## config.mk

```make
export PLATFORM = ihp-sg13g2
export DESIGN_NAME = gray_decoder
export DESIGN_NICKNAME = d
export VERILOG_FILES = /design/src/rtl/gray_decoder.sv
export SDC_FILE = /design/constraint.sdc
export NUM_CORES = 1
export LEC_CHECK = 0
export ABC_AREA = 1
export BUFFER_PORTS_ARGS = -buffer_cell sg13g2_buf_2
export CORE_MARGIN = 25
export CORE_UTILIZATION = 25
export CTS_BUF_LIST = sg13g2_buf_8 sg13g2_buf_16
export DETAILED_ROUTE_END_ITERATION = 8
export GPL_TIMING_DRIVEN = 0
export PLACE_DENSITY = 0.54
export SLEW_MARGIN = 10
export SYNTH_ARGS = -nofsm -noshare
export SYNTH_HDL_FRONTEND = slang
export SYNTH_SLANG_ARGS = --single-unit
```

## constraint.sdc

```tcl
create_clock -name Clk -period 1.3 [get_ports Clk]
set_input_delay 0.065 -clock Clk [delete_from_list [all_inputs] [get_ports Clk]]
set_output_delay 0.065 -clock Clk [all_outputs]
set_load 0.01 [all_outputs]
```

## src/rtl/gray_decoder.sv

```systemverilog
// gray_decoder: receive-side checker for a Gray-code counter bus.
// Converts each qualified Gray sample to binary, tracks single-step advances,
// pulses Wrap on a legal 2^WIDTH-1 -> 0 step and latches Error on any illegal step.
// Optional feature macro: GRAY_DEC_WRAPCNT_EN builds the saturating 8-bit wrap counter;
// without it WrapCnt is tied to zero.
//
// state | meaning
// EMPTY | no code accepted since reset; next valid sample is taken as-is
// TRACK | locked; each valid sample must hold or advance by exactly one
// FAULT | illegal step seen; inputs ignored until Reset
module gray_decoder #(
  parameter int WIDTH = 3
) (
  input  logic             Clk,
  input  logic             Reset,
  input  logic             Valid,
  input  logic [WIDTH-1:0] Gray,
  output logic [WIDTH-1:0] Binary,
  output logic             Locked,
  output logic             Wrap,
  output logic             Error,
  output logic [7:0]       WrapCnt
);

  typedef enum logic [1:0] {
    EMPTY = 2'd0,
    TRACK = 2'd1,
    FAULT = 2'd2
  } state_t;

  state_t           state;
  logic [WIDTH-1:0] b;
  logic [WIDTH-1:0] inc;
  logic             at_max;
  logic             step_ok;
  logic             wrap_step;

  // Gray to binary: each binary bit is the XOR of all Gray bits at or above it.
  always_comb begin
    b = '0;
    for (int i = 0; i < WIDTH; i++) begin
      b[i] = ^(Gray >> i);
    end
  end

  // Wrapped WIDTH-bit successor of the current value, so 2^WIDTH-1 steps to 0.
  always_comb begin
    inc       = Binary + WIDTH'(1);
    at_max    = &Binary;
    step_ok   = (b == inc);
    wrap_step = (state == TRACK) && Valid && step_ok && at_max;
  end

  // Main FSM with registered outputs; Wrap defaults low so it is a one-cycle pulse.
  always_ff @(posedge Clk) begin
    if (Reset) begin
      state  <= EMPTY;
      Binary <= '0;
      Locked <= 1'b0;
      Wrap   <= 1'b0;
      Error  <= 1'b0;
    end else begin
      Wrap <= 1'b0;
      case (state)
        EMPTY: begin
          if (Valid) begin
            Binary <= b;
            Locked <= 1'b1;
            state  <= TRACK;
          end
        end
        TRACK: begin
          if (Valid && (b != Binary)) begin
            if (step_ok) begin
              Binary <= b;
              Wrap   <= at_max;
            end else begin
              Error <= 1'b1;
              state <= FAULT;
            end
          end
        end
        FAULT: begin
          state <= FAULT;
        end
        default: begin
          state <= EMPTY;
        end
      endcase
    end
  end

`ifdef GRAY_DEC_WRAPCNT_EN
  logic [7:0] wrap_cnt;

  // Saturating wrap counter; holds at 255 rather than rolling over.
  always_ff @(posedge Clk) begin
    if (Reset) begin
      wrap_cnt <= '0;
    end else if (wrap_step && (wrap_cnt != 8'hFF)) begin
      wrap_cnt <= wrap_cnt + 8'd1;
    end
  end

  assign WrapCnt = wrap_cnt;
`else
  logic unused_wrap_step;

  assign unused_wrap_step = wrap_step;
  assign WrapCnt          = 8'd0;
`endif

endmodule

```

==> results of run 1 <==
## power groups by stage
stage                     clock, mW  sequential, mW  combinational (mW)
after global routing          0.261           0.390               0.190
after detailed placement          0           0.390               0.157
after floorplan                   0           0.391               0.108
after CTS                     0.249           0.387               0.158
final                         0.240           0.387               0.166
after global placement            0           0.389               0.154
## synthesized netlist by cell type, types with 2 or more instances
cell type	count	share of area [%]
nand2_1	19	14
nor2b_1	3	2.8
buf_1	8	6.0
nand3_1	6	5.6
dfrbpq_1	8	41
nand4_1	2	2.3
inv_1	11	6.2
a21oi_1	4	3.8
nand2b_1	2	1.9
nor2_1	6	4.5
xnor2_1	5	7.5
## sequential cells by signal, summed over array words and instances (netlist names)
register,count
Binary,3
state,2
Error,1
Locked,1
Wrap,1
## metrics by stage
step                setup slack, ps  util, %
floorplan                       259        -
global placement               51.8     31.4
detailed placement             21.9     31.4
CTS                             110     33.3
global route                   41.8     33.7
finish                          194     33.7
## layout make-up
| class | instances | area share, % |
|---|---|---|
| inverters | 11 | 4.78 |
| clock buffers | 3 | 5.64 |
| plain buffers | 8 | 4.63 |
| repair buffers | 12 | 9.12 |
| flip-flops and latches | 8 | 31.3 |
| tie cells | 16 | 9.26 |
| multi-input cells | 50 | 35.3 |
## layout by cell type, fill, tap and decap left out, types with 2 or more instances in the layout
master / synthesis / routed
nand2_1: 19 / 19
inv_1: 11 / 11
buf_2: 0 / 11
dfrbpq_1: 8 / 8
tiehi: 1 / 8
buf_1: 8 / 8
tielo: 1 / 8
nand3_1: 6 / 6
nor2_1: 6 / 6
xnor2_1: 5 / 5
a21oi_1: 4 / 4
nor2b_1: 3 / 3
buf_8: 0 / 3
nand2b_1: 2 / 2
nand4_1: 2 / 2
## what timing repair did
item                       in CTS  in global routing
resized for setup               0                  0
setup endpoints to repair       0                  3
setup buffers                   0                  1
## how the worst max path moves through the flow
stage	from	to	slack [ps]	depth (start not counted)
final	Binary[2]	Binary[1]	190	9
after global routing	Gray[2]	Binary[1]	40	14
after CTS	Binary[2]	Binary[2]	110	7
after detailed placement	Gray[2]	Binary[2]	20	11
after global placement	Gray[2]	Binary[2]	50	11
after floorplan	Binary[2]	Binary[2]	260	7
## cell families after synthesis
kind of cell / Yosys count / synth area share (%)
AO/OA/AOI/OAI: 4 / 3.75
XOR/XNOR: 5 / 7.50
buffers and inverters: 19 / 12.2
flip-flops: 8 / 40.5
other: 2 / 1.50
AND/OR/NAND/NOR: 41 / 34.5
## routing by layer
metal	share of wire (%)	global-route usage [%]
Metal4	2.5	0
Metal5	0	0
Metal3	35	2.70
Metal2	62	6.60
==> summary.md, run 1 <==
| Metric | Value |
|---|---|
| Die area | 12600 um^2 |
| Antenna Violating Nets Remaining | 0 |
| Max cap viols | 0 |
| Crit. End Element | register |
| Crit-path max cell delay | 210 ps |
| Num tapcells | 0 |
| Buf/Inv on CP | 1 |
| WL Metal3 | around 660 um |
| Crit path launch type | register |
| Worst Tran Pin Value | 143 ps |
| Routed len/inst | ~17 um |
| Final #Nets | 116 |
| Hold Path Origin | Reset |
| VDD IR max | approximately 1900 uV |
| Final non-filler cell total | between 100 and 150 |
| Root buffer cell | buf_8 |
| GRT Util Overall | approximately 2.2% |
| Synth cell types | 16 |
| Global-route wire length before repair | 2870 um |
| Residual DRC count | 0 |
| Max clock buf depth | 2 |
| Critical Path RT | around 1300 ps |
| Setup_tns | 0 ps |
| Post-CTS Hold Fix Bufs | 0 |
| Worst R2R Path Depth | 9 |
| Detail Placement HPWL | 1550 um |
| Critical Path AT | 1110 ps |
| Pins over their fanout limit | 0 |
| Area of the core | 3720 um^2 |
| Slew margin rel. | between 90% and 100% |
| Routed Metal2 length | about 1200 um |
| Top FF cell, synth | dfrbpq_1 |
| Wire length on Metal4 | 47 um |
| Area Growth Syn to Fin | 29.6% |
| Cell-by-cell trace of the critical path | xnor2_1 > xnor2_1 > nand3_1 > nand2_1 > nand3_1 > buf_4 > nand2_1 > nand2_1 > nor2_1 |
| Slowest-stage cell, CP | dfrbpq_1 |
| Routed WL | 1870 um |
| Share of cells above drive strength 1 | between 10% and 20% |
| Initial antenna violation count | 0 |
| Vias | about 470 |
| Port bufs | 11 |
| Drt pass-1 iters | 4 |
| # IOs | 20 |
| Critical setup path kind | register to register |
| Final Setup Violations | 0 |
| HP Class | primary input to register |
| Die width | ~110 um |
| Hold Path End | Error |
| Vias in the first global route | roughly 470 |
| RSZ-0062 raised after global routing | no |
| Clock sinks | 8 |
| Mapped Cells | 79 |
| Clock slew at reported path FFs | approximately 20 ps |
| Area of the multi-input gates | around 440 um^2 |
| Total grt overflow | 0 |
| Pwr/cell area | between 600 and 700 nW/um^2 |
| Pleak | ~160 nW |
| Fin crit period | 1110 ps |
| GPL Wtd Cong | between 0.4 and 0.5 |
| Worst hold stages | 2 |
| Final Skew | 2.20 ps |
| Power share of the clock group | 30.3% |
| Design Area, Final | roughly 1300 um^2 |
| Placed Instances | between 100 and 150 |
| Clock latency on the worst-skew pair | approximately 120 ps |
| P_int | 0.614 mW |
| Slew Viols, Final | 0 |
| Synthesized cell area | about 970 um^2 |
| Worst R2R Start | Binary[2] |
| TritonCTS buffer count | 3 |
| Switching part of the total | between 20 and 25% |
| Reg2reg end | Binary[1] |
| Diode count | 0 |
| Final worst path period share | a little under nine tenths |
| Sequential standard cell area | 392 um^2 |
| Chip Height | 112 um |
| Sequential area share after synthesis | around two fifths |
| FMAX | between 900 and 1000 MHz |
| Drt via density | about 4.4 |
| Total power | roughly 0.8 mW |
| Gate power share | around a fifth |
| Initial Utilization | a little over a quarter |
| Final Hold Viols | 0 |
| Critical Path Most Common Cell | nand2_1 |
| Reg2Reg Setup Slack | around 190 ps |
| CP delay by family, top | simple AND/OR/NAND/NOR gates |
| Largest net degree at the start of global routing | 7 |
| CTS tree | built |
| Psw | 0.178 mW |
| Fillers | approximately 260 |
| Share of power burned in registers | approximately 49% |
| Hold_ws | around 87 ps |
| Status | completed |
| Ys Warns | 1 |
| Rows | 16 |
| Average cell area after synthesis | 12.2 um^2 |
| Initial DRC count | 54 |
| H-tree depth | 1 |
| CP max FO | 5 |
| Count of state elements after synthesis | 8 |
| Placed Area | roughly 1200 um^2 |
No activity file was read; power rests on OpenSTA's default activity.
==> inputs of run 2 (changes only) <==
--- a/config.mk
+++ b/config.mk
@@ -7,10 +7,10 @@
 export LEC_CHECK = 0
 export ABC_AREA = 1
 export BUFFER_PORTS_ARGS = -buffer_cell sg13g2_buf_2
-export CORE_MARGIN = 25
-export CORE_UTILIZATION = 25
+export CORE_AREA = 25 25 88 91
 export CTS_BUF_LIST = sg13g2_buf_8 sg13g2_buf_16
 export DETAILED_ROUTE_END_ITERATION = 8
+export DIE_AREA = 0 0 113 116
 export GPL_TIMING_DRIVEN = 0
 export PLACE_DENSITY = 0.54
 export SLEW_MARGIN = 10
==> summary.md, run 2 (synthesized netlist as in run 1, its figures left out) <==
| Metric | Value |
|---|---|
| Critical Path AT | 1160 ps |
| Routed WL | 1900 um |
| Worst R2R Path Depth | 10 |
| Reg2Reg Setup Slack | approximately 150 ps |
| Initial DRC count | 20 |
| Die width | 113 um |
| Routed len/inst | 17.5 um |
| Worst Tran Pin Value | 154 ps |
| Initial Utilization | 24.1% |
| Diode count | 0 |
| Sequential standard cell area | between 300 and 400 um^2 |
| Die area | approximately 13000 um^2 |
| Resized cells post-CTS | 0 |
| Hold Path Origin | Reset |
| Largest net degree at the start of global routing | 7 |
| # IOs | 20 |
| Final worst path period share | 88.4% |
| Pleak | approximately 180 nW |
| Share of cells above drive strength 1 | roughly 15% |
| Drt pass-1 iters | 4 |
| Slew margin rel. | between 90% and 100% |
| Antenna Violating Nets Remaining | 0 |
| Commonest non-fill, non-tap cell in the layout | nand2_1 |
| Placed Area | around 1200 um^2 |
| Largest registers | Binary: 3 flops, state: 2 flops |
| Final worst slack | 150 ps |
| VDD IR max | 3450 uV |
| Global-route wire length before repair | 3170 um |
| Fin crit period | ~1100 ps |
| Final Setup Violations | 0 |
| Clock slew at reported path FFs | around 20 ps |
| TritonCTS buffer count | 3 |
| Critical Path RT | between 1000 and 1500 ps |
| Num tapcells | 0 |
| Flip-flop count of the largest register after layout | 3 |
| Reg2reg end | Binary[2] |
| Vias | roughly 500 |
| Slew Viols, Final | 0 |
| Port bufs | 11 |
| Critical setup path kind | register to register |
| Chip Height | 116 um |
| Hold Path End | Locked |
| Crit. End Element | register |
| Root buffer cell | buf_8 |
| Fillers | between 200 and 300 |
| CTS tree | built |
| Setup_tns | 0 ps |
| Clock sinks | 8 |
| Rows | 17 |
| Final Skew | approximately 0.24 ps |
| Initial antenna violation count | 0 |
| Most frequent cells in the layout | nand2_1, inv_1, buf_2 |
| Design Area, Final | 1260 um^2 |
| Area Growth Syn to Fin | 30.4% |
| Worst hold stages | 2 |
| Pwr/cell area | between 600 and 700 nW/um^2 |
| Detail Placement HPWL | roughly 1600 um |
| Clock latency on the worst-skew pair | 120 ps |
| Pins over their fanout limit | 0 |
| Largest reg by FF count | Binary |
| H-tree depth | 1 |
| Post-CTS setup buffers | 0 |
| Drt via density | 4.58 |
| Crit path launch type | register |
| CP max FO | 5 |
| Final Hold Viols | 0 |
| Worst R2R Start | Binary[2] |
| Vias in the first global route | 497 |
| Max clock buf depth | 2 |
| Total grt overflow | 0 |
| Status | completed |
| Final non-filler cell total | 109 |
| GRT Util Overall | under 10% |
| Post-CTS Hold Fix Bufs | 0 |
| Final #Nets | 117 |
| Area of the multi-input gates | 443 um^2 |
| Placed Instances | 104 |
| Area of the core | approximately 4000 um^2 |
| FMAX | 870 MHz |
| Worst setup startpoint | Binary[2] |
| Worst slack, placed | around 32 ps |
| Residual DRC count | 0 |
| Max cap viols | 0 |
| GPL Wtd Cong | approximately 0.52 |
| HP Class | primary input to register |
run 2: area by class of cell:
type,instances,area share [%]
inverters,11,4.75
multi-input cells,50,35.1
plain buffers,8,4.60
clock buffers,3,5.61
flip-flops and latches,8,31.1
tie cells,16,9.21
repair buffers,13,9.64
run 2: per-stage QoR:
step                hold WS, ps  util, %  total power, mW
finish                     87.4     31.4            0.794
global route               92.7     31.4            0.845
detailed placement          217     29.1            0.548
floorplan                   118        -            0.500
CTS                        86.9     30.9            0.791
global placement            215     29.1            0.543
run 2: per-layer routing:
| layer | up-vias | wire length (um) | GRT usage, % |
|---|---|---|---|
| Metal5 | - | 0 | 0 |
| Metal1 | 290 | - | - |
| Metal3 | 9 | 870 | 3.61 |
| Metal2 | 200 | 1010 | 5.41 |
| Metal4 | 0 | 18 | 0 |
run 2: how the worst max path moves through the flow:
stage	endpoint	slack [ps]	cells after the start
5_1_grt	Binary[0]	-30	9
3_3_place_gp	Binary[0]	70	12
4_1_cts	Binary[1]	100	8
6_report	Binary[2]	150	10
2_1_floorplan	Binary[2]	260	7
3_5_place_dp	Binary[1]	30	11
run 2: critical path, cell delays in order (launching register included):
cell      delay [ps]
dfrbpq_1         220
xnor2_1          140
inv_1             50
a21oi_1           70
nand2_1           90
nand2_1           80
nand2_1           80
nand3_1           70
buf_4            110
nor2b_1           90
nor2_1            40
run 2: power breakdown:
part	internal [mW]	switching (mW)
registers	0.371	0.0165
clock network	0.169	0.0667
logic	0.0769	0.0943
total	0.617	0.178
==> inputs of run 3 (changes only) <==
--- a/config.mk
+++ b/config.mk
@@ -12,6 +12,7 @@
 export DETAILED_ROUTE_END_ITERATION = 8
 export DIE_AREA = 0 0 113 116
 export GPL_TIMING_DRIVEN = 0
+export HOLD_SLACK_MARGIN = 0.15
 export PLACE_DENSITY = 0.54
 export SLEW_MARGIN = 10
 export SYNTH_ARGS = -nofsm -noshare
==> summary.md, run 3 (synthesized netlist as in run 1, its figures left out) <==
| Metric | Value |
|---|---|
| Status | completed |
| Vias in the first global route | 509 |
| Final Skew | ~0.14 ps |
| Fillers | between 200 and 300 |
| Pins over their fanout limit | 0 |
| CTS tree | built |
| Slew margin rel. | a little over nine tenths |
| Largest registers | Binary: 3 flops, state: 2 flops |
| Area of the multi-input gates | approximately 450 um^2 |
| HP Class | primary input to register |
| Hold_ws | between 150 and 200 ps |
| Final Setup Violations | 0 |
| Design Area, Final | between 1000 and 1500 um^2 |
| Diode count | 0 |
| Initial DRC count | 25 |
| Vias | 511 |
| Chip Height | ~120 um |
| Crit path launch type | primary input |
| Num tapcells | 0 |
| Critical Path RT | roughly 1300 ps |
| Area Growth Syn to Fin | 35.1% |
| Area of the core | ~4000 um^2 |
| Drt pass-1 iters | 4 |
| Worst Tran Pin Value | 145 ps |
| Crit-path max cell delay | between 100 and 150 ps |
| Commonest non-fill, non-tap cell in the layout | nand2_1 |
| Share of cells above drive strength 1 | between 15 and 20% |
| Total power | 0.805 mW |
| Flip-flop count of the largest register after layout | 3 |
| RSZ-0062 raised after global routing | no |
| Die width | 113 um |
| Final core utilization | approximately 33% |
| Rows | 17 |
| GRT Util Overall | under 10% |
| Max cap viols | 0 |
| Placed Area | around 1200 um^2 |
| WL Metal3 | just under 900 um |
| VDD IR max | around 3500 uV |
| Largest net degree at the start of global routing | 7 |
| Drt via density | about 4.5 |
| Sequential standard cell area | roughly 400 um^2 |
| Cell-by-cell trace of the critical path | buf_2 > xnor2_1 > nand2b_1 > nand2_2 > nor2_1 > nor2_1 > nand2_1 > nand2_1 > nand2_1 > nand3_1 > buf_4 > nand2_1 > nand2_1 > nor2_1 |
| H-tree depth | 1 |
| Die area | 13100 um^2 |
| Routed Metal2 length | a little over 1000 um |
| Final #Nets | around 120 |
| Initial antenna violation count | 0 |
| Routed WL | just under 2000 um |
| Wire length on Metal4 | roughly 13 um |
| Clock sinks | 8 |
| Antenna Violating Nets Remaining | 0 |
| GPL Wtd Cong | 0.518 |
| Fin crit period | about 1100 ps |
| Critical setup path kind | primary input to register |
| Pleak | ~170 nW |
| Initial Utilization | about a quarter |
| Crit. End Element | register |
| Clock latency on the worst-skew pair | about 120 ps |
| CP max FO | 5 |
| Detail Placement HPWL | 1630 um |
| FMAX | between 900 and 1000 MHz |
| Pwr/cell area | approximately 600 nW/um^2 |
| Port bufs | 11 |
| Global-route wire length before repair | between 3000 and 4000 um |
| Final worst path period share | a little over four fifths |
| Critical Path Most Common Cell | nand2_1 |
| Critical Path AT | around 1100 ps |
| Slowest-stage cell, CP | xnor2_1 |
| # IOs | 20 |
| Residual DRC count | 0 |
| Setup_tns | 0 ps |
| Routed len/inst | about 17 um |
| TritonCTS buffer count | 3 |
| Max clock buf depth | 2 |
| Root buffer cell | buf_8 |
| Final Hold Viols | 0 |
| Clock slew at reported path FFs | around 20 ps |
| Slew Viols, Final | 0 |
| Total grt overflow | 0 |
| Most frequent cells in the layout | nand2_1, buf_1, inv_1, buf_2 |
| Largest reg by FF count | Binary |
==> run 3: where the power goes <==
group | internal, mW | switching [mW] | total [mW]
Combinational | 0.0826 | 0.0968 | 0.179
Clock | 0.169 | 0.0664 | 0.236
Sequential | 0.373 | 0.0168 | 0.390
==> run 3: worst max-delay path: cells and delay by family <==
kind | cells | cell delay (ps)
xor gates and xnor gates | 1 | 130
and+or+nand+nor | 11 | 710
buffers and inverters | 2 | 190
==> run 3: what timing repair did <==
action | 4_1_cts | 5_1_grt
setup buffers | 0 | 5
endpoints found under the setup margin | 0 | 4
hold buffers | 2 | 0
gates resized for setup | 0 | 3
hold endpoints to repair | 4 | 0
==> run 3: cell type report <==
type	count	area share (%)
multi-input cells	50	34.2
flip-flops and latches	8	30.3
repair buffers	17	12.2
tie cells	16	8.89
clock buffers	3	5.42
inverters	11	4.58
plain buffers	8	4.44
==> run 3: final timing paths <==
path / start / endpoint / slack [ps] / cells past startpoint
worst min-delay path: Valid / Error / 150 / 3
worst max-delay path: Gray[2] / Binary[1] / 200 / 14
worst min register to register: Locked / Locked / 290 / 2
worst max register to register: Binary[1] / Binary[1] / 200 / 10
==> run 3: per-stage QoR <==
stage | cells | setup WS [ps]
2_1_floorplan | 93 | 259
3_3_place_gp | 104 | 66.8
3_5_place_dp | 104 | 32.5
4_1_cts | 109 | 62.6
5_1_grt | 113 | 21.9
6_report | 113 | 195
==> run 3: routing by layer <==
layer	global-route usage, %	up-vias	share of wire (%)
Metal2	5.49	209	54
Metal5	0	-	0
Metal1	-	296	-
Metal3	3.64	6	46
Metal4	0	0	0.68
